The PDK used here is IHP SG13G2 with a modified .lib file: the timing, capacitance and power values were changed, while the .lef, .gds and wire RC files are unchanged. All results below are for the modified .lib, and differ from what the original PDK gives.

[src/rtl/tuner_phy_pkg.sv]
// Shared types for the tuner sweep controller slice.
// Struct field widths follow the default tune-code / power widths.
package tuner_phy_pkg;

    localparam int unsigned SWEEP_DAC_WIDTH = 8;
    localparam int unsigned SWEEP_ADC_WIDTH = 8;

    typedef enum logic [1:0] {
        IDLE,
        ISSUE,
        UPDATE,
        DONE
    } sweep_state_e;

    typedef struct packed {
        logic [SWEEP_DAC_WIDTH-1:0] code_start;
        logic [SWEEP_DAC_WIDTH-1:0] code_end;
        logic [SWEEP_DAC_WIDTH-1:0] code_step;
    } sweep_cfg_t;

    typedef struct packed {
        logic [SWEEP_DAC_WIDTH-1:0] code;
        logic [SWEEP_ADC_WIDTH-1:0] power;
    } sweep_result_t;

endpackage

[src/rtl/tuner_txn_if.sv]
// Tuner transaction channel between the sweep controller (ctrl) and the
// tuner transaction adapter. A transaction completes when val && rdy.
interface tuner_txn_if #(
    parameter int unsigned DAC_WIDTH = tuner_phy_pkg::SWEEP_DAC_WIDTH,
    parameter int unsigned ADC_WIDTH = tuner_phy_pkg::SWEEP_ADC_WIDTH
);
    logic                 val;
    logic [DAC_WIDTH-1:0] tune_code;
    logic                 rdy;
    logic [ADC_WIDTH-1:0] meas_power;

    modport ctrl (
        output val,
        output tune_code,
        input  rdy,
        input  meas_power
    );

    modport adapter (
        input  val,
        input  tune_code,
        output rdy,
        output meas_power
    );
endinterface

[src/rtl/tuner_peak_track.sv]
// Registered maximum tracker. A sample replaces the stored peak only when
// no peak is held yet or its power is strictly greater, so ties keep the
// earlier sample. Clear drops the valid flag but leaves the last peak
// visible until the first new sample arrives.
module tuner_peak_track #(
    parameter int unsigned DAC_WIDTH = 8,
    parameter int unsigned ADC_WIDTH = 8
) (
    input  logic                 i_clk,
    input  logic                 i_rst,
    input  logic                 i_clear,
    input  logic                 i_samp_val,
    input  logic [DAC_WIDTH-1:0] i_samp_code,
    input  logic [ADC_WIDTH-1:0] i_samp_power,
    output logic [DAC_WIDTH-1:0] o_peak_code,
    output logic [ADC_WIDTH-1:0] o_peak_power
);
    logic peak_valid_q;

    // Peak register: clear on new sweep, load on first or strictly larger sample.
    always_ff @(posedge i_clk or posedge i_rst) begin
        if (i_rst) begin
            peak_valid_q <= 1'b0;
            o_peak_code  <= '0;
            o_peak_power <= '0;
        end else if (i_clear) begin
            peak_valid_q <= 1'b0;
        end else if (i_samp_val && (!peak_valid_q || (i_samp_power > o_peak_power))) begin
            peak_valid_q <= 1'b1;
            o_peak_code  <= i_samp_code;
            o_peak_power <= i_samp_power;
        end
    end
endmodule

[src/rtl/tuner_sweep_ctrl.sv]
// Search-channel sweep controller: steps a tune code from start to end,
// issues one tuner transaction per code, reports each sample and tracks
// the code of maximum power.
// Optional build macro TUNER_SWEEP_AVG_EN: issue 2^AVG_LOG2 transactions
// per code and report the averaged power.
module tuner_sweep_ctrl
    import tuner_phy_pkg::*;
#(
    parameter int unsigned DAC_WIDTH = SWEEP_DAC_WIDTH,
    parameter int unsigned ADC_WIDTH = SWEEP_ADC_WIDTH,
    parameter int unsigned AVG_LOG2  = 2
) (
    input  logic                 i_clk,
    input  logic                 i_rst,
    input  logic                 i_start,
    input  logic                 i_abort,
    input  logic [DAC_WIDTH-1:0] i_code_start,
    input  logic [DAC_WIDTH-1:0] i_code_end,
    input  logic [DAC_WIDTH-1:0] i_code_step,
    tuner_txn_if.ctrl            txn_if,
    output logic                 o_busy,
    output logic                 o_done,
    output logic                 o_aborted,
    output logic [DAC_WIDTH-1:0] o_peak_code,
    output logic [ADC_WIDTH-1:0] o_peak_power,
    output logic                 o_samp_val,
    output logic [DAC_WIDTH-1:0] o_samp_code,
    output logic [ADC_WIDTH-1:0] o_samp_power
);
    sweep_state_e         state_q, state_d;
    sweep_cfg_t           cfg_in;
    sweep_result_t        samp;
    logic [DAC_WIDTH-1:0] cur_q, end_q, step_q;
    logic [DAC_WIDTH:0]   next_code;
    logic                 abort_pend_q;
    logic                 abort_now;
    logic                 last_code;
    logic                 fire;
    logic                 start_ok;
    logic                 samp_last;
    logic [ADC_WIDTH-1:0] code_power;

`ifdef TUNER_SWEEP_AVG_EN
    localparam int unsigned CNT_W   = (AVG_LOG2 > 0) ? AVG_LOG2 : 1;
    localparam int unsigned SAMPLES = 1 << AVG_LOG2;

    logic [ADC_WIDTH+AVG_LOG2-1:0] acc_q;
    logic [CNT_W-1:0]              samp_cnt_q;

    assign samp_last  = (samp_cnt_q == CNT_W'(SAMPLES - 1));
    assign code_power = ADC_WIDTH'(acc_q >> AVG_LOG2);
`else
    logic [ADC_WIDTH-1:0] meas_q;

    assign samp_last  = 1'b1;
    assign code_power = meas_q;
`endif

    // Step 0 behaves as 1 so a sweep always makes progress.
    assign cfg_in.code_start = i_code_start;
    assign cfg_in.code_end   = i_code_end;
    assign cfg_in.code_step  = (i_code_step == '0) ? DAC_WIDTH'(1) : i_code_step;

    assign start_ok  = (state_q == IDLE) && i_start;
    assign fire      = txn_if.val && txn_if.rdy;
    assign abort_now = abort_pend_q || i_abort;

    // One extra bit so a step past the top code ends the sweep instead of wrapping.
    assign next_code = {1'b0, cur_q} + {1'b0, step_q};
    assign last_code = abort_now || (cur_q >= end_q) || (next_code > {1'b0, end_q});

    assign txn_if.tune_code = cur_q;

    assign samp.code    = cur_q;
    assign samp.power   = code_power;
    assign o_samp_code  = samp.code;
    assign o_samp_power = samp.power;

    // State register.
    always_ff @(posedge i_clk or posedge i_rst) begin
        if (i_rst) state_q <= IDLE;
        else       state_q <= state_d;
    end

    // Next-state decode and per-state handshake/status outputs.
    always_comb begin
        state_d    = state_q;
        txn_if.val = 1'b0;
        o_busy     = 1'b1;
        o_done     = 1'b0;
        o_samp_val = 1'b0;
        case (state_q)
            IDLE: begin
                o_busy = 1'b0;
                if (i_start) state_d = ISSUE;
            end
            ISSUE: begin
                txn_if.val = 1'b1;
                if (fire && samp_last) state_d = UPDATE;
            end
            UPDATE: begin
                o_samp_val = 1'b1;
                state_d    = last_code ? DONE : ISSUE;
            end
            DONE: begin
                o_done  = 1'b1;
                state_d = IDLE;
            end
            default: state_d = IDLE;
        endcase
    end

    // Sweep datapath: config capture, code stepping, abort latch, measurement capture.
    always_ff @(posedge i_clk or posedge i_rst) begin
        if (i_rst) begin
            cur_q        <= '0;
            end_q        <= '0;
            step_q       <= '0;
            abort_pend_q <= 1'b0;
            o_aborted    <= 1'b0;
`ifdef TUNER_SWEEP_AVG_EN
            acc_q        <= '0;
            samp_cnt_q   <= '0;
`else
            meas_q       <= '0;
`endif
        end else begin
            case (state_q)
                IDLE: begin
                    if (start_ok) begin
                        cur_q        <= cfg_in.code_start;
                        end_q        <= cfg_in.code_end;
                        step_q       <= cfg_in.code_step;
                        abort_pend_q <= 1'b0;
                        o_aborted    <= 1'b0;
                    end
                end
                ISSUE: begin
                    abort_pend_q <= abort_pend_q || i_abort;
                    if (fire) begin
`ifdef TUNER_SWEEP_AVG_EN
                        acc_q      <= acc_q + (ADC_WIDTH + AVG_LOG2)'(txn_if.meas_power);
                        samp_cnt_q <= samp_last ? '0 : samp_cnt_q + 1'b1;
`else
                        meas_q     <= txn_if.meas_power;
`endif
                    end
                end
                UPDATE: begin
                    abort_pend_q <= abort_now;
`ifdef TUNER_SWEEP_AVG_EN
                    acc_q        <= '0;
`endif
                    if (last_code) o_aborted <= abort_now;
                    else           cur_q     <= next_code[DAC_WIDTH-1:0];
                end
                DONE: begin
                    abort_pend_q <= abort_pend_q || i_abort;
                end
                default: ;
            endcase
        end
    end

    tuner_peak_track #(
        .DAC_WIDTH (DAC_WIDTH),
        .ADC_WIDTH (ADC_WIDTH)
    ) u_peak (
        .i_clk        (i_clk),
        .i_rst        (i_rst),
        .i_clear      (start_ok),
        .i_samp_val   (o_samp_val),
        .i_samp_code  (cur_q),
        .i_samp_power (code_power),
        .o_peak_code  (o_peak_code),
        .o_peak_power (o_peak_power)
    );
endmodule

[src/flat_wrapper.sv]
// flat-port wrapper written by rule: the top's interface ports become plain ports
module tuner_sweep_ctrl_flat import tuner_phy_pkg::*;
#(
    parameter int unsigned DAC_WIDTH = SWEEP_DAC_WIDTH,
    parameter int unsigned ADC_WIDTH = SWEEP_ADC_WIDTH,
    parameter int unsigned AVG_LOG2  = 2
)
  (i_clk, i_rst, i_start, i_abort, i_code_start, i_code_end, i_code_step, o_busy, o_done, o_aborted, o_peak_code, o_peak_power, o_samp_val, o_samp_code, o_samp_power, txn_if_val, txn_if_tune_code, txn_if_rdy, txn_if_meas_power);
  tuner_txn_if #(.DAC_WIDTH(DAC_WIDTH), .ADC_WIDTH(ADC_WIDTH)) txn_if_i ();
  input  logic i_clk;
  input  logic i_rst;
  input  logic i_start;
  input  logic i_abort;
  input  logic [DAC_WIDTH-1:0] i_code_start;
  input  logic [DAC_WIDTH-1:0] i_code_end;
  input  logic [DAC_WIDTH-1:0] i_code_step;
  output logic o_busy;
  output logic o_done;
  output logic o_aborted;
  output logic [DAC_WIDTH-1:0] o_peak_code;
  output logic [ADC_WIDTH-1:0] o_peak_power;
  output logic o_samp_val;
  output logic [DAC_WIDTH-1:0] o_samp_code;
  output logic [ADC_WIDTH-1:0] o_samp_power;
  output wire logic [$bits(txn_if_i.val)-1:0] txn_if_val;
  output wire logic [$bits(txn_if_i.tune_code)-1:0] txn_if_tune_code;
  input wire logic [$bits(txn_if_i.rdy)-1:0] txn_if_rdy;
  input wire logic [$bits(txn_if_i.meas_power)-1:0] txn_if_meas_power;
  assign txn_if_val = txn_if_i.val;
  assign txn_if_tune_code = txn_if_i.tune_code;
  assign txn_if_i.rdy = txn_if_rdy;
  assign txn_if_i.meas_power = txn_if_meas_power;
  tuner_sweep_ctrl #(.DAC_WIDTH(DAC_WIDTH), .ADC_WIDTH(ADC_WIDTH), .AVG_LOG2(AVG_LOG2)) u_core (.i_clk(i_clk), .i_rst(i_rst), .i_start(i_start), .i_abort(i_abort), .i_code_start(i_code_start), .i_code_end(i_code_end), .i_code_step(i_code_step), .txn_if(txn_if_i), .o_busy(o_busy), .o_done(o_done), .o_aborted(o_aborted), .o_peak_code(o_peak_code), .o_peak_power(o_peak_power), .o_samp_val(o_samp_val), .o_samp_code(o_samp_code), .o_samp_power(o_samp_power));
endmodule
[config.mk]
export PLATFORM = ihp-sg13g2
export DESIGN_NAME = tuner_sweep_ctrl_flat
export DESIGN_NICKNAME = d
export VERILOG_FILES = /design/src/rtl/tuner_phy_pkg.sv /design/src/rtl/tuner_txn_if.sv /design/src/rtl/tuner_peak_track.sv /design/src/rtl/tuner_sweep_ctrl.sv /design/src/flat_wrapper.sv
export SDC_FILE = /design/constraint.sdc
export NUM_CORES = 1
export LEC_CHECK = 0
export BUFFER_PORTS_ARGS = -buffer_cell sg13g2_buf_2
export CORE_MARGIN = 35
export CORE_UTILIZATION = 55
export DETAILED_ROUTE_END_ITERATION = 6
export LIB_FILES = /design/modified/sg13g2_stdcell_typ_1p20V_25C.lib
export PLACE_DENSITY = 0.86
export SLEW_MARGIN = 20
export SYNTH_ARGS = -nofsm -noshare
export SYNTH_HDL_FRONTEND = slang
export SYNTH_SLANG_ARGS = --single-unit
[constraint.sdc]
create_clock -name i_clk -period 1.8 [get_ports i_clk]
set_input_delay 0.36 -clock i_clk [delete_from_list [all_inputs] [get_ports i_clk]]
set_output_delay 0.36 -clock i_clk [all_outputs]
set_load 0.05 [all_outputs]
[ihp-sg13g2_excerpts/config.mk]
# Excerpt of ihp-sg13g2/config.mk
# A value set with ?= is a default, which the design's own settings replace.
export DONT_USE_CELLS += \
sg13g2_lgcp_1 \
sg13g2_sighold \
sg13g2_slgcp_1 \
sg13g2_dfrbp_2
export IO_PLACER_V ?= Metal2
export IO_PLACER_H ?= Metal3
export MIN_ROUTING_LAYER    ?= Metal2
export MAX_ROUTING_LAYER    ?= Metal5
[ihp-sg13g2_excerpts/tech.lef]
# Excerpt of ihp-sg13g2/lef/sg13g2_tech.lef
LAYER Metal1
  TYPE ROUTING ;
  DIRECTION HORIZONTAL ;
  PITCH 0.42 ;
  WIDTH 0.16 ;
END Metal1
LAYER Metal2
  TYPE ROUTING ;
  DIRECTION VERTICAL ;
  PITCH 0.48 ;
  WIDTH 0.20 ;
END Metal2
LAYER Metal3
  TYPE ROUTING ;
  DIRECTION HORIZONTAL ;
  PITCH 0.42 ;
  WIDTH 0.20 ;
END Metal3
LAYER Metal4
  TYPE ROUTING ;
  DIRECTION VERTICAL ;
  PITCH 0.48 ;
  WIDTH 0.20 ;
END Metal4
LAYER Metal5
  TYPE ROUTING ;
  DIRECTION HORIZONTAL ;
  PITCH 0.42 ;
  WIDTH 0.20 ;
END Metal5
# Excerpt of ihp-sg13g2/lef/sg13g2_stdcell.lef
SITE CoreSite
  CLASS CORE ;
  SIZE 0.48 BY 3.78 ;
END CoreSite
[ihp-sg13g2_excerpts/setRC.tcl]
# Excerpt of ihp-sg13g2/setRC.tcl
# kohm/um and pF/um, for estimates until the routed wires are extracted.
set_layer_rc -layer Metal2 -resistance 2.53519E-03 -capacitance 1.69121E-04
set_layer_rc -layer Metal3 -resistance 1.54329E-03 -capacitance 1.82832E-04
set_layer_rc -layer Metal4 -resistance 6.31424E-04 -capacitance 1.66454E-04
set_layer_rc -layer Metal5 -resistance 6.84051E-04 -capacitance 8.57431E-05
set_wire_rc -signal -resistance 2.07259E-03 -capacitance 1.73072E-04
set_wire_rc -clock -resistance 2.48603E-03 -capacitance 1.44812E-04
[ihp-sg13g2_excerpts/modified/cells.lib]
/* Modified .lib (not the original IHP SG13G2 values) */
/* Excerpt of the modified library that the flow read. Cells: for some kinds of gate, the type with
   the most total area after synthesis (run 1). It also covers part of the worst setup path after
   layout (run 1). Some of that path's arcs have their delay table, with only the index points near
   the path's slews and loads. Where several tables fit an arc's edges, the slowest sets its delay;
   tables that set no delay on this path are left out. Further tables are examples, with their first
   few index points only. Everything else is left out. */
/* /design/modified/sg13g2_stdcell_typ_1p20V_25C.lib (modified) */
library (sg13g2_stdcell_typ_1p20V_25C) {
  delay_model : table_lookup;
  capacitive_load_unit (1,pf);
  leakage_power_unit : "1pW";
  time_unit : "1ns";
  voltage_unit : "1V";
  input_threshold_pct_fall : 50;
  input_threshold_pct_rise : 50;
  nom_voltage : 1.2;
  output_threshold_pct_fall : 50;
  output_threshold_pct_rise : 50;
  slew_lower_threshold_pct_fall : 20;
  slew_lower_threshold_pct_rise : 20;
  slew_upper_threshold_pct_fall : 80;
  slew_upper_threshold_pct_rise : 80;
  power_lut_template (POWER_7x7ds1) {
    variable_1 : input_transition_time;
    variable_2 : total_output_net_capacitance;
  }
  lu_table_template (TIMING_DELAY_7x7ds1) {
    variable_1 : input_net_transition;
    variable_2 : total_output_net_capacitance;
  }
  power_lut_template (passive_POWER_7x1ds1) {
    variable_1 : input_transition_time;
  }
  cell (sg13g2_a221oi_1) {
    area : 14.5152;
    cell_leakage_power : 113.656;
    pin (Y) {
      direction : "output";
      function : "!((A1*A2)+(B1*B2)+C1)";
      timing () {
        related_pin : "B1";
        timing_sense : negative_unate;
        timing_type : combinational;
        when : "(A1 * !A2 * B2 * !C1)";
        cell_rise (TIMING_DELAY_7x7ds1) {
          index_1 ("0.0186, 0.0966, 0.174");
          index_2 ("0.001, 0.0234, 0.039");
          values ( \
            "0.0677593, 0.210325, 0.307989", \
            "0.0866945, 0.231425, 0.329512", \
            "0.100526, 0.249861, 0.348195" \
          );
        }
      }
    }
    pin (A1) {
      direction : "input";
      capacitance : 0.00296655;
    }
    pin (A2) {
      direction : "input";
      capacitance : 0.00300247;
    }
    pin (B1) {
      direction : "input";
      capacitance : 0.00292453;
    }
    pin (B2) {
      direction : "input";
      capacitance : 0.00302059;
    }
    pin (C1) {
      direction : "input";
      capacitance : 0.0028559;
    }
  }
  cell (sg13g2_and2_1) {
    area : 9.072;
    cell_leakage_power : 172.013;
    pin (X) {
      direction : "output";
      function : "(A*B)";
      timing () {
        related_pin : "A";
        timing_sense : positive_unate;
        timing_type : combinational;
        cell_rise (TIMING_DELAY_7x7ds1) {
          index_1 ("0.0186, 0.0966, 0.174");
          index_2 ("0.001, 0.0234");
          values ( \
            "0.0437563, 0.0891541", \
            "0.0650016, 0.111042", \
            "0.0789433, 0.125529" \
          );
        }
      }
    }
    pin (A) {
      direction : "input";
      capacitance : 0.00200862;
    }
    pin (B) {
      direction : "input";
      capacitance : 0.00200353;
    }
  }
  cell (sg13g2_buf_1) {
    area : 7.2576;
    cell_leakage_power : 122.452;
    pin (X) {
      direction : "output";
      function : "A";
      timing () {
        related_pin : "A";
        timing_sense : positive_unate;
        timing_type : combinational;
        cell_rise (TIMING_DELAY_7x7ds1) {
          index_1 ("0.0966, 0.174");
          index_2 ("0.0234, 0.039");
          values ( \
            "0.134305, 0.173588", \
            "0.153701, 0.192909" \
          );
        }
      }
    }
    pin (A) {
      direction : "input";
      capacitance : 0.00233129;
    }
  }
  cell (sg13g2_dfrbpq_1) {
    area : 48.9888;
    cell_leakage_power : 382.887;
    pin (Q) {
      direction : "output";
      function : "IQ";
      timing () {
        related_pin : "CLK";
        timing_sense : non_unate;
        timing_type : rising_edge;
        cell_rise (TIMING_DELAY_7x7ds1) {
          index_1 ("0.0186, 0.0966, 0.174");
          index_2 ("0.039, 0.0648, 0.108");
          values ( \
            "0.2066, 0.262659, 0.355902", \
            "0.236445, 0.292224, 0.385528", \
            "0.256363, 0.312134, 0.40541" \
          );
        }
      }
    }
    pin (CLK) {
      direction : "input";
      capacitance : 0.00196647;
      internal_power () {
        rise_power (passive_POWER_7x1ds1) {
          index_1 ("0.0186, 0.0966, 0.174");
          values ( \
            "0.0209889, 0.0202549, 0.0203051" \
          );
        }
      }
    }
    pin (D) {
      direction : "input";
      capacitance : 0.00100793;
    }
    pin (RESET_B) {
      direction : "input";
      capacitance : 0.00361153;
    }
    ff (IQ,IQN) {
      clear : "RESET_B'";
      clocked_on : "CLK";
      next_state : "D";
    }
  }
  cell (sg13g2_inv_1) {
    area : 5.4432;
    cell_leakage_power : 42.2121;
    pin (Y) {
      direction : "output";
      function : "!(A)";
      timing () {
        related_pin : "A";
        timing_sense : negative_unate;
        timing_type : combinational;
        cell_rise (TIMING_DELAY_7x7ds1) {
          index_1 ("0.0186, 0.0966");
          index_2 ("0.001, 0.0234, 0.039");
          values ( \
            "0.0150122, 0.0619747, 0.09354", \
            "0.0290784, 0.0929867, 0.12581" \
          );
        }
      }
    }
    pin (A) {
      direction : "input";
      capacitance : 0.0026954;
    }
  }
  cell (sg13g2_mux2_1) {
    area : 18.144;
    cell_leakage_power : 243.876;
    pin (X) {
      direction : "output";
      function : "(!S*A0)+(S*A1)";
      timing () {
        related_pin : "A0";
        timing_sense : positive_unate;
        timing_type : combinational;
        cell_rise (TIMING_DELAY_7x7ds1) {
          index_1 ("0.0186, 0.0966, 0.174");
          index_2 ("0.001, 0.0234, 0.039");
          values ( \
            "0.0629876, 0.119291, 0.154682", \
            "0.0913016, 0.14787, 0.183338", \
            "0.110569, 0.16785, 0.203431" \
          );
        }
      }
      internal_power () {
        related_pin : "S";
        rise_power (POWER_7x7ds1) {
          index_1 ("0.0186, 0.0966, 0.174");
          index_2 ("0.001, 0.0234");
          values ( \
            "0.0155213, 0.0161721", \
            "0.0153651, 0.0159829", \
            "0.0153117, 0.0158085" \
          );
        }
      }
    }
    pin (A0) {
      direction : "input";
      capacitance : 0.00244688;
    }
    pin (A1) {
      direction : "input";
      capacitance : 0.00253846;
    }
    pin (S) {
      direction : "input";
      capacitance : 0.00444427;
    }
  }
  cell (sg13g2_nand2_1) {
    area : 7.2576;
    cell_leakage_power : 97.4947;
    pin (Y) {
      direction : "output";
      function : "!(A*B)";
    }
    pin (A) {
      direction : "input";
      capacitance : 0.00242418;
    }
    pin (B) {
      direction : "input";
      capacitance : 0.00250162;
    }
  }
  cell (sg13g2_nand3_1) {
    area : 9.072;
    pin (Y) {
      direction : "output";
      function : "!(A*B*C)";
      timing () {
        related_pin : "C";
        timing_sense : negative_unate;
        timing_type : combinational;
        cell_fall (TIMING_DELAY_7x7ds1) {
          index_1 ("0.0966, 0.174");
          index_2 ("0.001, 0.0234, 0.039");
          values ( \
            "0.0654854, 0.176773, 0.250581", \
            "0.0789123, 0.197645, 0.272425" \
          );
        }
      }
    }
    pin (A) {
      direction : "input";
      capacitance : 0.00241901;
    }
    pin (B) {
      direction : "input";
      capacitance : 0.00252797;
    }
    pin (C) {
      direction : "input";
      capacitance : 0.0025025;
    }
  }
  cell (sg13g2_nor2_1) {
    area : 7.2576;
    cell_leakage_power : 81.265;
    pin (Y) {
      direction : "output";
      function : "!(A+B)";
    }
    pin (A) {
      direction : "input";
      capacitance : 0.00288865;
    }
    pin (B) {
      direction : "input";
      capacitance : 0.00277311;
    }
  }
  cell (sg13g2_nor3_2) {
    area : 16.3296;
    pin (Y) {
      direction : "output";
      function : "!(A+B+C)";
      timing () {
        related_pin : "C";
        timing_sense : negative_unate;
        timing_type : combinational;
        cell_rise (TIMING_DELAY_7x7ds1) {
          index_1 ("0.0186, 0.0966, 0.174");
          index_2 ("0.0468, 0.078");
          values ( \
            "0.266202, 0.410297", \
            "0.296981, 0.441828", \
            "0.32912, 0.473908" \
          );
        }
      }
    }
    pin (A) {
      direction : "input";
      capacitance : 0.00547171;
    }
    pin (B) {
      direction : "input";
      capacitance : 0.00546421;
    }
    pin (C) {
      direction : "input";
      capacitance : 0.00529326;
    }
  }
  cell (sg13g2_o21ai_1) {
    area : 9.072;
    cell_leakage_power : 75.984;
    pin (Y) {
      direction : "output";
      function : "!((A1+A2)*B1)";
      timing () {
        related_pin : "A1";
        timing_sense : negative_unate;
        timing_type : combinational;
        cell_rise (TIMING_DELAY_7x7ds1) {
          index_1 ("0.0186, 0.0966, 0.174");
          index_2 ("0.001, 0.0234, 0.039");
          values ( \
            "0.046789, 0.156539, 0.231689", \
            "0.0667438, 0.179222, 0.25457", \
            "0.0797188, 0.198635, 0.274259" \
          );
        }
      }
      internal_power () {
        related_pin : "B1";
        rise_power (POWER_7x7ds1) {
          index_1 ("0.0186, 0.0966, 0.174");
          index_2 ("0.001, 0.0234, 0.039");
          values ( \
            "0.00300348, 0.00391429, 0.00390077", \
            "0.00273149, 0.00349569, 0.00356481", \
            "0.00299445, 0.00323915, 0.00348097" \
          );
        }
      }
    }
    pin (A1) {
      direction : "input";
      capacitance : 0.00306811;
    }
    pin (A2) {
      direction : "input";
      capacitance : 0.00303995;
    }
    pin (B1) {
      direction : "input";
      capacitance : 0.00292076;
    }
  }
  cell (sg13g2_or4_1) {
    area : 14.5152;
    cell_leakage_power : 109.216;
    pin (X) {
      direction : "output";
      function : "(A+B+C+D)";
      timing () {
        related_pin : "A";
        timing_sense : positive_unate;
        timing_type : combinational;
        cell_rise (TIMING_DELAY_7x7ds1) {
          index_1 ("0.0186, 0.0966");
          index_2 ("0.001, 0.0234, 0.039");
          values ( \
            "0.058093, 0.117984, 0.155983", \
            "0.0951418, 0.154901, 0.192913" \
          );
        }
      }
    }
    pin (A) {
      direction : "input";
      capacitance : 0.00183737;
    }
    pin (B) {
      direction : "input";
      capacitance : 0.00177298;
    }
    pin (C) {
      direction : "input";
      capacitance : 0.00174972;
    }
    pin (D) {
      direction : "input";
      capacitance : 0.00169143;
    }
  }
  cell (sg13g2_xnor2_1) {
    area : 14.5152;
    cell_leakage_power : 126.599;
    pin (Y) {
      direction : "output";
      function : "!(A^B)";
    }
    pin (A) {
      direction : "input";
      capacitance : 0.00393525;
    }
    pin (B) {
      direction : "input";
      capacitance : 0.00356182;
    }
  }
  cell (sg13g2_xor2_1) {
    area : 14.5152;
    pin (X) {
      direction : "output";
      function : "(A^B)";
      timing () {
        related_pin : "A";
        timing_sense : positive_unate;
        timing_type : combinational;
        when : "!B";
        cell_rise (TIMING_DELAY_7x7ds1) {
          index_1 ("0.0966, 0.174");
          index_2 ("0.001, 0.0234");
          values ( \
            "0.0923967, 0.205555", \
            "0.11357, 0.226191" \
          );
        }
      }
    }
    pin (A) {
      direction : "input";
      capacitance : 0.00402169;
    }
    pin (B) {
      direction : "input";
      capacitance : 0.00359493;
    }
  }
}
Results with the modified .lib:
======== Use of the excerpt's cells after synthesis (run 1) ========
cells by type
  cell type         number  total area (µm²)
  dfrbpq_1          53      2596.4
  mux2_1            31      562.5
  o21ai_1           40      362.9
  nand2_1           33      239.5
  a221oi_1          12      174.2
  nor2_1            23      166.9
  nand3_1           17      154.2
  inv_1             27      147.0
  xnor2_1           7       101.6
  buf_1             13      94.3
  and2_1            9       81.6
  nor3_2            3       49.0
  xor2_1            3       43.5
  or4_1             2       29.0
  other types (19)  108     1137.4
  total             381     5940.2

======== Cell delays on the worst setup path of the routed design (run 1) ========
Extracted parasitics: loads include the wires, and delays are computed at the effective capacitance, not at the whole load.
launch
  path type ............................... reg2reg
  launch clock arrival .................... 0.1997 ns
arcs
  cell type  timing arc  edge in and out  input wire delay (ns)  input transition (ns)  load (pF)  arc delay (ns)  output arrival (ns)
  dfrbpq_1   CLK->Q      rise->rise       0.0000                 0.0372                 0.0459     0.2281          0.4278
  xor2_1     A->X        rise->rise       0.0008                 0.1487                 0.0169     0.1866          0.6152
  buf_1      A->X        rise->rise       0.0002                 0.1435                 0.0287     0.1592          0.7746
  nand3_1    C->Y        rise->fall       0.0002                 0.1108                 0.0043     0.0845          0.8593
  a221oi_1   B2->Y       fall->rise       0.0000                 0.0558                 0.0038     0.1038          0.9632
  nor2_1     B->Y        rise->fall       0.0000                 0.0839                 0.0058     0.0580          1.0212
  nand4_1    A->Y        fall->rise       0.0001                 0.0421                 0.0145     0.0603          1.0816
  nand2_1    B->Y        rise->fall       0.0002                 0.0664                 0.0171     0.0968          1.1786
  nor3_2     C->Y        fall->rise       0.0001                 0.0875                 0.0475     0.2962          1.4749
  nor3_2     B->Y        rise->fall       0.0004                 0.3374                 0.0080     0.1141          1.5894
  a221oi_1   B1->Y       fall->rise       0.0000                 0.0801                 0.0027     0.0939          1.6833
end of the path
  arrival time ............................ 1.6834 ns
  data required time ...................... 1.9001 ns
  slack ................................... 0.2167 ns

Results with the modified .lib:
==> results of run 1 <==
-- through the flow --
step	hold slack [ns]	setup WS [ns]	utilization (%)	cell area [sq um]	std cells
after detailed placement	0.208	0.194	65.4	6670	469
final	0.213	0.217	67.1	6840	482
after CTS	0.216	0.179	66.9	6820	481
after global placement	0.201	0.261	65.4	6670	469
after global routing	0.227	0.0902	67.1	6840	482
after floorplan	0.202	0.346	-	5940	381
-- kinds of logic after synthesis --
kind of cell	after synthesis	share of synthesized area, %
mux	32	9.80
buf+inv	51	6.44
simple gates	148	22.2
xor+xnor	10	2.44
compound gates	87	15.4
flops	53	43.7
-- cell usage in the layout (no fill, tap or decap), types with 2 or more instances in the layout --
cell / instances
a21o_1: 6
a21oi_1: 19
a21oi_2: 5
a221oi_1: 12
a22oi_1: 5
and2_1: 9
and3_1: 2
buf_1: 33
buf_2: 82
buf_4: 9
dfrbpq_1: 53
inv_1: 27
mux2_1: 31
nand2_1: 33
nand2b_1: 12
nand3_1: 17
nand4_1: 5
nor2_1: 23
nor2b_1: 8
nor3_1: 17
nor3_2: 3
nor4_1: 9
o21ai_1: 40
or2_1: 3
or3_1: 2
or4_1: 2
xnor2_1: 7
xor2_1: 3
-- layout make-up --
type                       count  area (sq um)  area share [%]
timing repair buffer         113           985            14.4
multi-input combinational    277          2960            43.3
clock buffer                  12           152            2.23
inverter                      27           147            2.15
sequential                    53          2600            37.9
-- worst max path at each step --
| stage | slack, ns | start | endpoint | depth (start not counted) |
|---|---|---|---|---|
| floorplan | 0.35 | u_core.o_samp_code[2] | u_core.o_samp_code[3] | 13 |
| global placement | 0.26 | u_core.o_samp_code[2] | u_core.o_samp_code[1] | 11 |
| detailed placement | 0.19 | u_core.o_samp_code[2] | u_core.o_samp_code[2] | 12 |
| CTS | 0.18 | u_core.o_samp_code[2] | u_core.o_samp_code[2] | 12 |
| global route | 0.09 | u_core.o_samp_code[7] | u_core.o_samp_code[2] | 10 |
| finish | 0.22 | u_core.o_samp_code[7] | u_core.o_samp_code[7] | 10 |
-- worst reg2reg max path, delay by kind of cell (launching register included) --
| kind | cells | stage delay, ns |
|---|---|---|
| AOI/OAI and AO/OA | 2 | 0.19 |
| xor gates and xnor gates | 1 | 0.19 |
| buffers and inverters | 1 | 0.16 |
| DFF | 1 | 0.23 |
| and+or+nand+nor | 6 | 0.71 |
-- what timing repair did --
item	in CTS	in global routing
setup buffers	0	1
endpoints found under the hold margin	0	0
endpoints found under the setup margin	0	4
-- state kept, by name (all words and copies together), names as in the netlist --
signal and count:
u_core.abort_pend_q 1, u_core.end_q 8, u_core.o_aborted 1, u_core.o_samp_code 8
u_core.o_samp_power 8, u_core.state_q 2, u_core.step_q 8, u_core.u_peak.o_peak_code 8
u_core.u_peak.o_peak_power 8, u_core.u_peak.peak_valid_q 1
-- routing by layer --
| layer | global-route usage (%) | vias up | share of wire (%) |
|---|---|---|---|
| Metal2 | 15.0 | 1416 | 51 |
| Metal3 | 9.88 | 85 | 45 |
| Metal1 | - | 1575 | - |
| Metal4 | 0.200 | 3 | 3.6 |
| Metal5 | 0 | - | 0.098 |
==> metrics.txt, run 1 <==
CTS Hold Bufs=0; top-count cell post-synth=dfrbpq_1; Critical Path Slowest Stage Cell=nor3_2; Die Y=174 um; Antenna Nets Post-Route=0; row cnt=26; WL Metal2=7.32 mm; Worst-Skew Late Latency=0.20 ns; Setup Viol. Count Final=0; clock root buffer=buf_4; CP Launch Type=flop; CTS tree=done; top post-synthesis cells by area=dfrbpq_1, mux2_1, o21ai_1; CTS buffer count=9; Synth Flop Type=dfrbpq_1; Die Wd=174 um; cts repair resizes=0; Crit path max-delay family=simple AND/OR/NAND/NOR gates; library cells used by synthesis=33; Yosys top cell by area=dfrbpq_1; status=finished clean; PortBufs=81; Setup crit end kind=flop; Yosys warning count=1; largest net degree at the start of global routing=9; routed length on Metal3=6.45 mm; worst path cell trace=xor2_1, buf_1, nand3_1, a221oi_1, nor2_1, nand4_1, nand2_1, nor3_2, nor3_2, a221oi_1; HPWL after DPL=11.8 mm; Max stage delay on crit path=0.30 ns; H-tree depth=3; hold_sp=u_core.u_peak.o_peak_code[0]; RR Startpoint=u_core.o_samp_code[7]; Synth top cells by count=dfrbpq_1, o21ai_1, nand2_1; vias in the first global route=3097; 1st-iter DRT viols=282; Hold Crit Depth=2; max-fanout violation count=0; P&R area growth vs syn=15.2%; share of cells above drive strength 1=21.4%; Initial Util=58.3%; tap cell count=0; Critical Path Fanout Max=8; TNS Setup=0 ns; area of the core=10200 sq um; maximum clock rate=632 MHz; first-pass GRT wire length=21.5 mm; antenna violations before repair=0; clock sink count=53; number of synthesized register bits=53; syn nets=418; Yosys top cell area share=43.7%; Seq/Total Area, Yosys=43.7%; Slew Limit Headroom=86.5%; Vias=3079; Final Net Count=518; DR WL Metal4=509 um; fin. max-slew vios=0; Routed WL=14.3 mm; Reg2Reg Depth=10; first-pass iteration count of the detailed router=4; kind of critical path=flop to flop; CP Data Required Time=1.90 ns; routability-driven placement congestion ratio=0.538; Inserted Diodes=0; Boundary Pins=82; Worst-path clk slew=0.04 ns; Via-to-Cell Ratio=6.39; GR Overflow Total=0; Slew @ Worst Pin=0.337 ns; CTS max path bufs=2; fill cell count=512; worst hold path type=flop to flop; WHS Endpoint=u_core.u_peak.o_peak_code[0]; reg-to-reg endpoint=u_core.o_samp_code[7]; minimum clock period=1.58 ns; final period utilization=88.0%; syn_area_per_cell=15.6 sq um; Cell Area, Synth=5940 sq um; Setup Skew=0.00419 ns; RSZ-0062 raised after global routing=no; full die area=30200 sq um; GRT Util Overall=6.14%; DRC=0; average wire per standard cell=29.6 um; Synth Instances=381; buffers and inverters on the worst path=1; Hold Vio Cnt, Final=0; FF-to-FF setup slack=0.22 ns; max-cap violations=0; WP data arrival=1.68 ns
Power of run 1 is not shown: default switching activity piles up to over one toggle a cycle in this logic, so the estimate is an artifact.
==> run 2: changes to the inputs <==
--- a/config.mk
+++ b/config.mk
@@ -7,10 +7,12 @@
 export LEC_CHECK = 0
 export BUFFER_PORTS_ARGS = -buffer_cell sg13g2_buf_2
 export CORE_MARGIN = 35
-export CORE_UTILIZATION = 55
+export CORE_UTILIZATION = 60
 export DETAILED_ROUTE_END_ITERATION = 6
+export GPL_ROUTABILITY_DRIVEN = 0
 export LIB_FILES = /design/modified/sg13g2_stdcell_typ_1p20V_25C.lib
-export PLACE_DENSITY = 0.86
+export PLACE_DENSITY = 0.92
+export RECOVER_POWER = 25
 export SLEW_MARGIN = 20
 export SYNTH_ARGS = -nofsm -noshare
 export SYNTH_HDL_FRONTEND = slang
==> constraint.sdc (replaced) <==
create_clock -name i_clk -period 1.85 [get_ports i_clk]
set_input_delay 0.37 -clock i_clk [delete_from_list [all_inputs] [get_ports i_clk]]
set_output_delay 0.37 -clock i_clk [all_outputs]
set_load 0.05 [all_outputs]
Results with the modified .lib:
==> metrics.txt, run 2 (synthesis gave the netlist of run 1 again) <==
DRC=0 (unchanged); Routed WL=14.5 mm (was 14.3 mm); Vias=3163 (was 3079); Setup crit end kind=flop (unchanged); Multi-input gate area=2960 sq um (unchanged); HPWL after DPL=12.2 mm (was 11.8 mm); fin. max-slew vios=0 (unchanged); final period utilization=90.2% (was 88.0%); kind of critical path=flop to flop (unchanged); 1st-iter DRT viols=172 (was 282); Critical Path Slowest Stage Cell=a221oi_1 (was nor3_2); max-fanout violation count=0 (unchanged); cts repair resizes=0 (unchanged); H-tree depth=3 (unchanged); GRT Util Overall=6.77% (was 6.14%); Boundary Pins=82 (unchanged); buffers and inverters on the worst path=0 (was 1); Slew Limit Headroom=85.8% (was 86.5%); fill cell count=428 (was 512); first-pass GRT wire length=21.9 mm (was 21.5 mm); Reg area=2600 sq um (unchanged); Setup Skew=0.00625 ns (was 0.00419 ns); clock root buffer=buf_4 (unchanged); CTS tree=done (unchanged); Worst-path clk slew=0.04 ns (about the same); CP Data Required Time=1.96 ns (was 1.90 ns); Initial Util=63.3% (was 58.3%); TNS Setup=0 ns (unchanged); share of cells above drive strength 1=21.0% (was 21.4%); GR Overflow Total=0 (unchanged); Worst-Skew Late Latency=0.20 ns (about the same); Slew @ Worst Pin=0.357 ns (was 0.337 ns); CP Launch Type=flop (unchanged); clock sink count=53 (unchanged); # Post-CTS Setup Buffers=0 (unchanged); max-cap violations=0 (unchanged); minimum clock period=1.67 ns (was 1.58 ns); Critical Path Fanout Max=7 (was 8); Max stage delay on crit path=0.32 ns (was 0.30 ns); Crit path max-delay family=compound AO/OA/AOI/OAI gates (was simple AND/OR/NAND/NOR gates); WP data arrival=1.78 ns (was 1.68 ns); status=finished clean (unchanged); Final Net Count=518 (unchanged); average wire per standard cell=30.1 um (was 29.6 um); most common cell after layout, fill and taps aside=buf_2 (unchanged); RSZ-0062 raised after global routing=no (unchanged); area of the core=9390 sq um (was 10200 sq um); Hold Vio Cnt, Final=0 (unchanged); first-pass iteration count of the detailed router=4 (unchanged); most frequent cells in the layout=buf_2, dfrbpq_1, o21ai_1 (unchanged); maximum clock rate=599 MHz (was 632 MHz); Via-to-Cell Ratio=6.56 (was 6.39); vias in the first global route=3062 (was 3097); antenna violations before repair=0 (unchanged); CTS Hold Bufs=0 (unchanged); largest net degree at the start of global routing=9 (unchanged); PortBufs=81 (unchanged); full die area=28700 sq um (was 30200 sq um); worst hold path type=flop to flop (unchanged); P&R area growth vs syn=14.9% (was 15.2%); Antenna Nets Post-Route=0 (unchanged); tap cell count=0 (unchanged); row cnt=25 (was 26); worst path cell trace=a21oi_2, a221oi_1, a221oi_1, a21o_1, nand4_1, a22oi_1, and3_1, a21oi_2, nor4_1, nor2b_1 (was xor2_1, buf_1, nand3_1, a221oi_1, nor2_1, nand4_1, nand2_1, nor3_2, nor3_2, a221oi_1); Setup Viol. Count Final=0 (unchanged); Inserted Diodes=0 (unchanged); CTS max path bufs=2 (unchanged); Die Wd=170 um (was 174 um); CTS buffer count=9 (unchanged); Die Y=170 um (was 174 um)
-- run 2: cell count changes in the layout (fill, tap and decap cells not counted) --
cell,change
buf_1,+2
buf_2,-1
buf_8,-1
-- run 2: worst register-to-register path, stage by stage (launching register included) --
cell      delay [ns]
dfrbpq_1        0.19
a21oi_2         0.07
a221oi_1        0.08
a221oi_1        0.32
a21o_1          0.11
nand4_1         0.21
a22oi_1         0.12
and3_1          0.11
a21oi_2         0.09
nor4_1          0.19
nor2b_1         0.07
-- run 2: layout make-up --
class | count | share of cell area, %
Clock buffer | 12 | 2.23
Timing Repair Buffer | 113 | 14.2
Sequential cell | 53 | 38.0
Multi-Input combinational cell | 277 | 43.4
Inverter | 27 | 2.15
-- run 2: path summary, 6_finish.rpt --
path | slack [ns] | start | to | cells past startpoint
setup / recovery | 0.18 | u_core.step_q[1] | u_core.o_samp_code[6] | 10
hold / removal | 0.22 | u_core.u_peak.o_peak_code[0] | u_core.u_peak.o_peak_code[0] | 2
setup reg to reg | 0.18 | u_core.step_q[1] | u_core.o_samp_code[6] | 10
hold reg to reg | 0.22 | u_core.u_peak.o_peak_code[0] | u_core.u_peak.o_peak_code[0] | 2
max in group asynchronous | 0.98 | i_rst | u_core.o_samp_code[7] | 4
min in group asynchronous | 0.41 | i_rst | u_core.o_samp_power[1] | 2
-- run 2: routing by layer --
metal | GRT usage, % | vias to the layer above | wire [um]
Metal5 | 0 | - | 0
Metal1 | - | 1588 | -
Metal4 | 0.154 | 0 | 870
Metal2 | 17.5 | 1439 | 7590
Metal3 | 10.2 | 136 | 6050
-- run 2: per-stage QoR --
step	hold slack, ns	area, sq um	setup slack (ns)	instances	utilization [%]
floorplan	0.202	5940	0.396	381	-
global placement	0.202	6670	0.341	470	71.1
detailed placement	0.216	6670	0.249	470	71.1
CTS	0.225	6820	0.230	482	72.7
global route	0.235	6820	0.0752	482	72.7
finish	0.217	6820	0.181	482	72.7
Power of run 2 is left out for the same reason.
==> run 3: changes to the inputs <==
--- a/config.mk
+++ b/config.mk
@@ -5,14 +5,15 @@
 export SDC_FILE = /design/constraint.sdc
 export NUM_CORES = 1
 export LEC_CHECK = 0
-export BUFFER_PORTS_ARGS = -buffer_cell sg13g2_buf_2
-export CORE_MARGIN = 35
+export CORE_MARGIN = 20
 export CORE_UTILIZATION = 60
 export DETAILED_ROUTE_END_ITERATION = 6
+export DONT_BUFFER_PORTS = 1
 export GPL_ROUTABILITY_DRIVEN = 0
 export LIB_FILES = /design/modified/sg13g2_stdcell_typ_1p20V_25C.lib
-export PLACE_DENSITY = 0.92
+export PLACE_DENSITY = 0.82
 export RECOVER_POWER = 25
+export REMOVE_ABC_BUFFERS = 1
 export SLEW_MARGIN = 20
 export SYNTH_ARGS = -nofsm -noshare
 export SYNTH_HDL_FRONTEND = slang
Results with the modified .lib:
==> metrics.txt, run 3 (synthesis gave the netlist of run 1 again) <==
max-fanout violation count=0 (unchanged); CP Launch Type=flop (unchanged); Boundary Pins=82 (unchanged); Inserted Diodes=0 (unchanged); WL Metal2=5.83 mm (was 7.59 mm); buffers and inverters on the worst path=0 (unchanged); RSZ-0062 raised after global routing=no (unchanged); Reg area=2600 sq um (unchanged); most common cell after layout, fill and taps aside=dfrbpq_1 (was buf_2); Setup Viol. Count Final=0 (unchanged); full die area=19500 sq um (was 28700 sq um); cts repair resizes=0 (unchanged); minimum clock period=1.65 ns (was 1.67 ns); tap cell count=0 (unchanged); CP Data Required Time=1.95 ns (was 1.96 ns); clock root buffer=buf_4 (unchanged); routed length on Metal3=5.58 mm (was 6.05 mm); fin. max-slew vios=0 (unchanged); final period utilization=89.3% (was 90.2%); Die Y=140 um (was 170 um); Routed WL=11.9 mm (was 14.5 mm); Setup Skew=0.00706 ns (was 0.00625 ns); antenna violations before repair=0 (unchanged); Setup crit end kind=flop (unchanged); WP data arrival=1.76 ns (was 1.78 ns); CTS tree=done (unchanged); worst hold path type=flop to flop (unchanged); DR top layer=Metal5 (was Metal4); most frequent cells in the layout=dfrbpq_1, o21ai_1, buf_1 (was buf_2, dfrbpq_1, o21ai_1); Final WS setup=0.198 ns (was 0.181 ns); fill cell count=465 (was 428); GRT Util Overall=8.43% (was 6.77%); first-pass GRT wire length=18.3 mm (was 21.9 mm); Critical Path Slowest Stage Cell=a221oi_1 (unchanged); DRC=0 (unchanged); CTS buffer count=9 (unchanged); Max stage delay on crit path=0.33 ns (was 0.32 ns); CTS Hold Bufs=0 (unchanged); Slew @ Worst Pin=0.445 ns (was 0.357 ns); pre-CTS setup slack=0.248 ns (was 0.249 ns); Worst-Skew Late Latency=0.20 ns (about the same); Final Net Count=440 (was 518); P&R area growth vs syn=2.96% (was 14.9%); Slew Limit Headroom=82.2% (was 85.8%); Initial Util=63.6% (was 63.3%); largest net degree at the start of global routing=9 (unchanged); maximum clock rate=605 MHz (was 599 MHz); worst path cell trace=nand3_1, a221oi_1, a221oi_1, a21oi_2, a21oi_2, nor2_1, or4_1, nor3_2, nor3_2, a221oi_1 (was a21oi_2, a221oi_1, a221oi_1, a21o_1, nand4_1, a22oi_1, and3_1, a21oi_2, nor4_1, nor2b_1); area of the core=9340 sq um (was 9390 sq um); status=finished clean (unchanged); H-tree depth=3 (unchanged); row cnt=25 (unchanged); kind of critical path=flop to flop (unchanged); # Post-CTS Setup Buffers=0 (unchanged); clock sink count=53 (unchanged); average wire per standard cell=29.5 um (was 30.1 um); HPWL after DPL=9.53 mm (was 12.2 mm); Die Wd=140 um (was 170 um); Antenna Nets Post-Route=0 (unchanged); Crit path max-delay family=simple AND/OR/NAND/NOR gates (was compound AO/OA/AOI/OAI gates); PortBufs=0 (was 81); 1st-iter DRT viols=211 (was 172); vias in the first global route=2748 (was 3062); most used cell, CP=a221oi_1; Worst-path clk slew=0.04 ns (about the same); GR Overflow Total=0 (unchanged); dpl cells=392 (was 470); CTS max path bufs=2 (unchanged); first-pass iteration count of the detailed router=4 (unchanged); Via-to-Cell Ratio=6.95 (was 6.56); Multi-input gate area=2960 sq um (unchanged); max-cap violations=0 (unchanged); Post-Route Utilization=65.5% (was 72.7%); Critical Path Fanout Max=8 (was 7); TNS Setup=0 ns (unchanged); share of cells above drive strength 1=5.69% (was 21.0%); Vias=2809 (was 3163); DR WL Metal4=470 um (was 870 um); Layout Cells excl Fill=404 (was 482); Hold Vio Cnt, Final=0 (unchanged)
[run 3: changes by cell type in the layout (fill, tap and decap cells not counted), sizes merged]
cell	change
buf	-78
[run 3: metrics by stage]
stage / cell area, sq um / hold slack (ns)
2_1_floorplan: 5700 / 0.202
3_3_place_gp: 5960 / 0.209
3_5_place_dp: 5960 / 0.212
4_1_cts: 6120 / 0.221
5_1_grt: 6120 / 0.215
6_report: 6120 / 0.221
[run 3: final cells by class]
cell class	count	area share (%)
inverter	27	2.40
sequential	53	42.5
multi-input combinational	277	48.4
timing repair buffer	35	4.24
clock buffer	12	2.49
[run 3: worst register-to-register path, stage delays in order (launching register included)]
cell	delay [ns]
dfrbpq_1	0.19
nand3_1	0.08
a221oi_1	0.07
a221oi_1	0.33
a21oi_2	0.09
a21oi_2	0.05
nor2_1	0.04
or4_1	0.21
nor3_2	0.30
nor3_2	0.12
a221oi_1	0.09
[run 3: path summary, 6_finish.rpt]
check	slack [ns]	cells past startpoint	startpoint	end
setup / recovery	0.20	10	u_core.o_samp_code[0]	u_core.o_samp_code[7]
hold / removal	0.22	2	u_core.abort_pend_q	u_core.abort_pend_q
setup reg to reg	0.20	10	u_core.o_samp_code[0]	u_core.o_samp_code[7]
hold reg to reg	0.22	2	u_core.abort_pend_q	u_core.abort_pend_q
max in group asynchronous	1.14	3	i_rst	u_core.step_q[2]
min in group asynchronous	0.34	1	i_rst	u_core.o_samp_power[0]
[run 3: metal layers]
metal / global-route usage, % / vias up
Metal5: 0 / -
Metal3: 13.6 / 82
Metal4: 0 / 3
Metal2: 21.1 / 1303
Metal1: - / 1421
Power of run 3 is left out for the same reason.
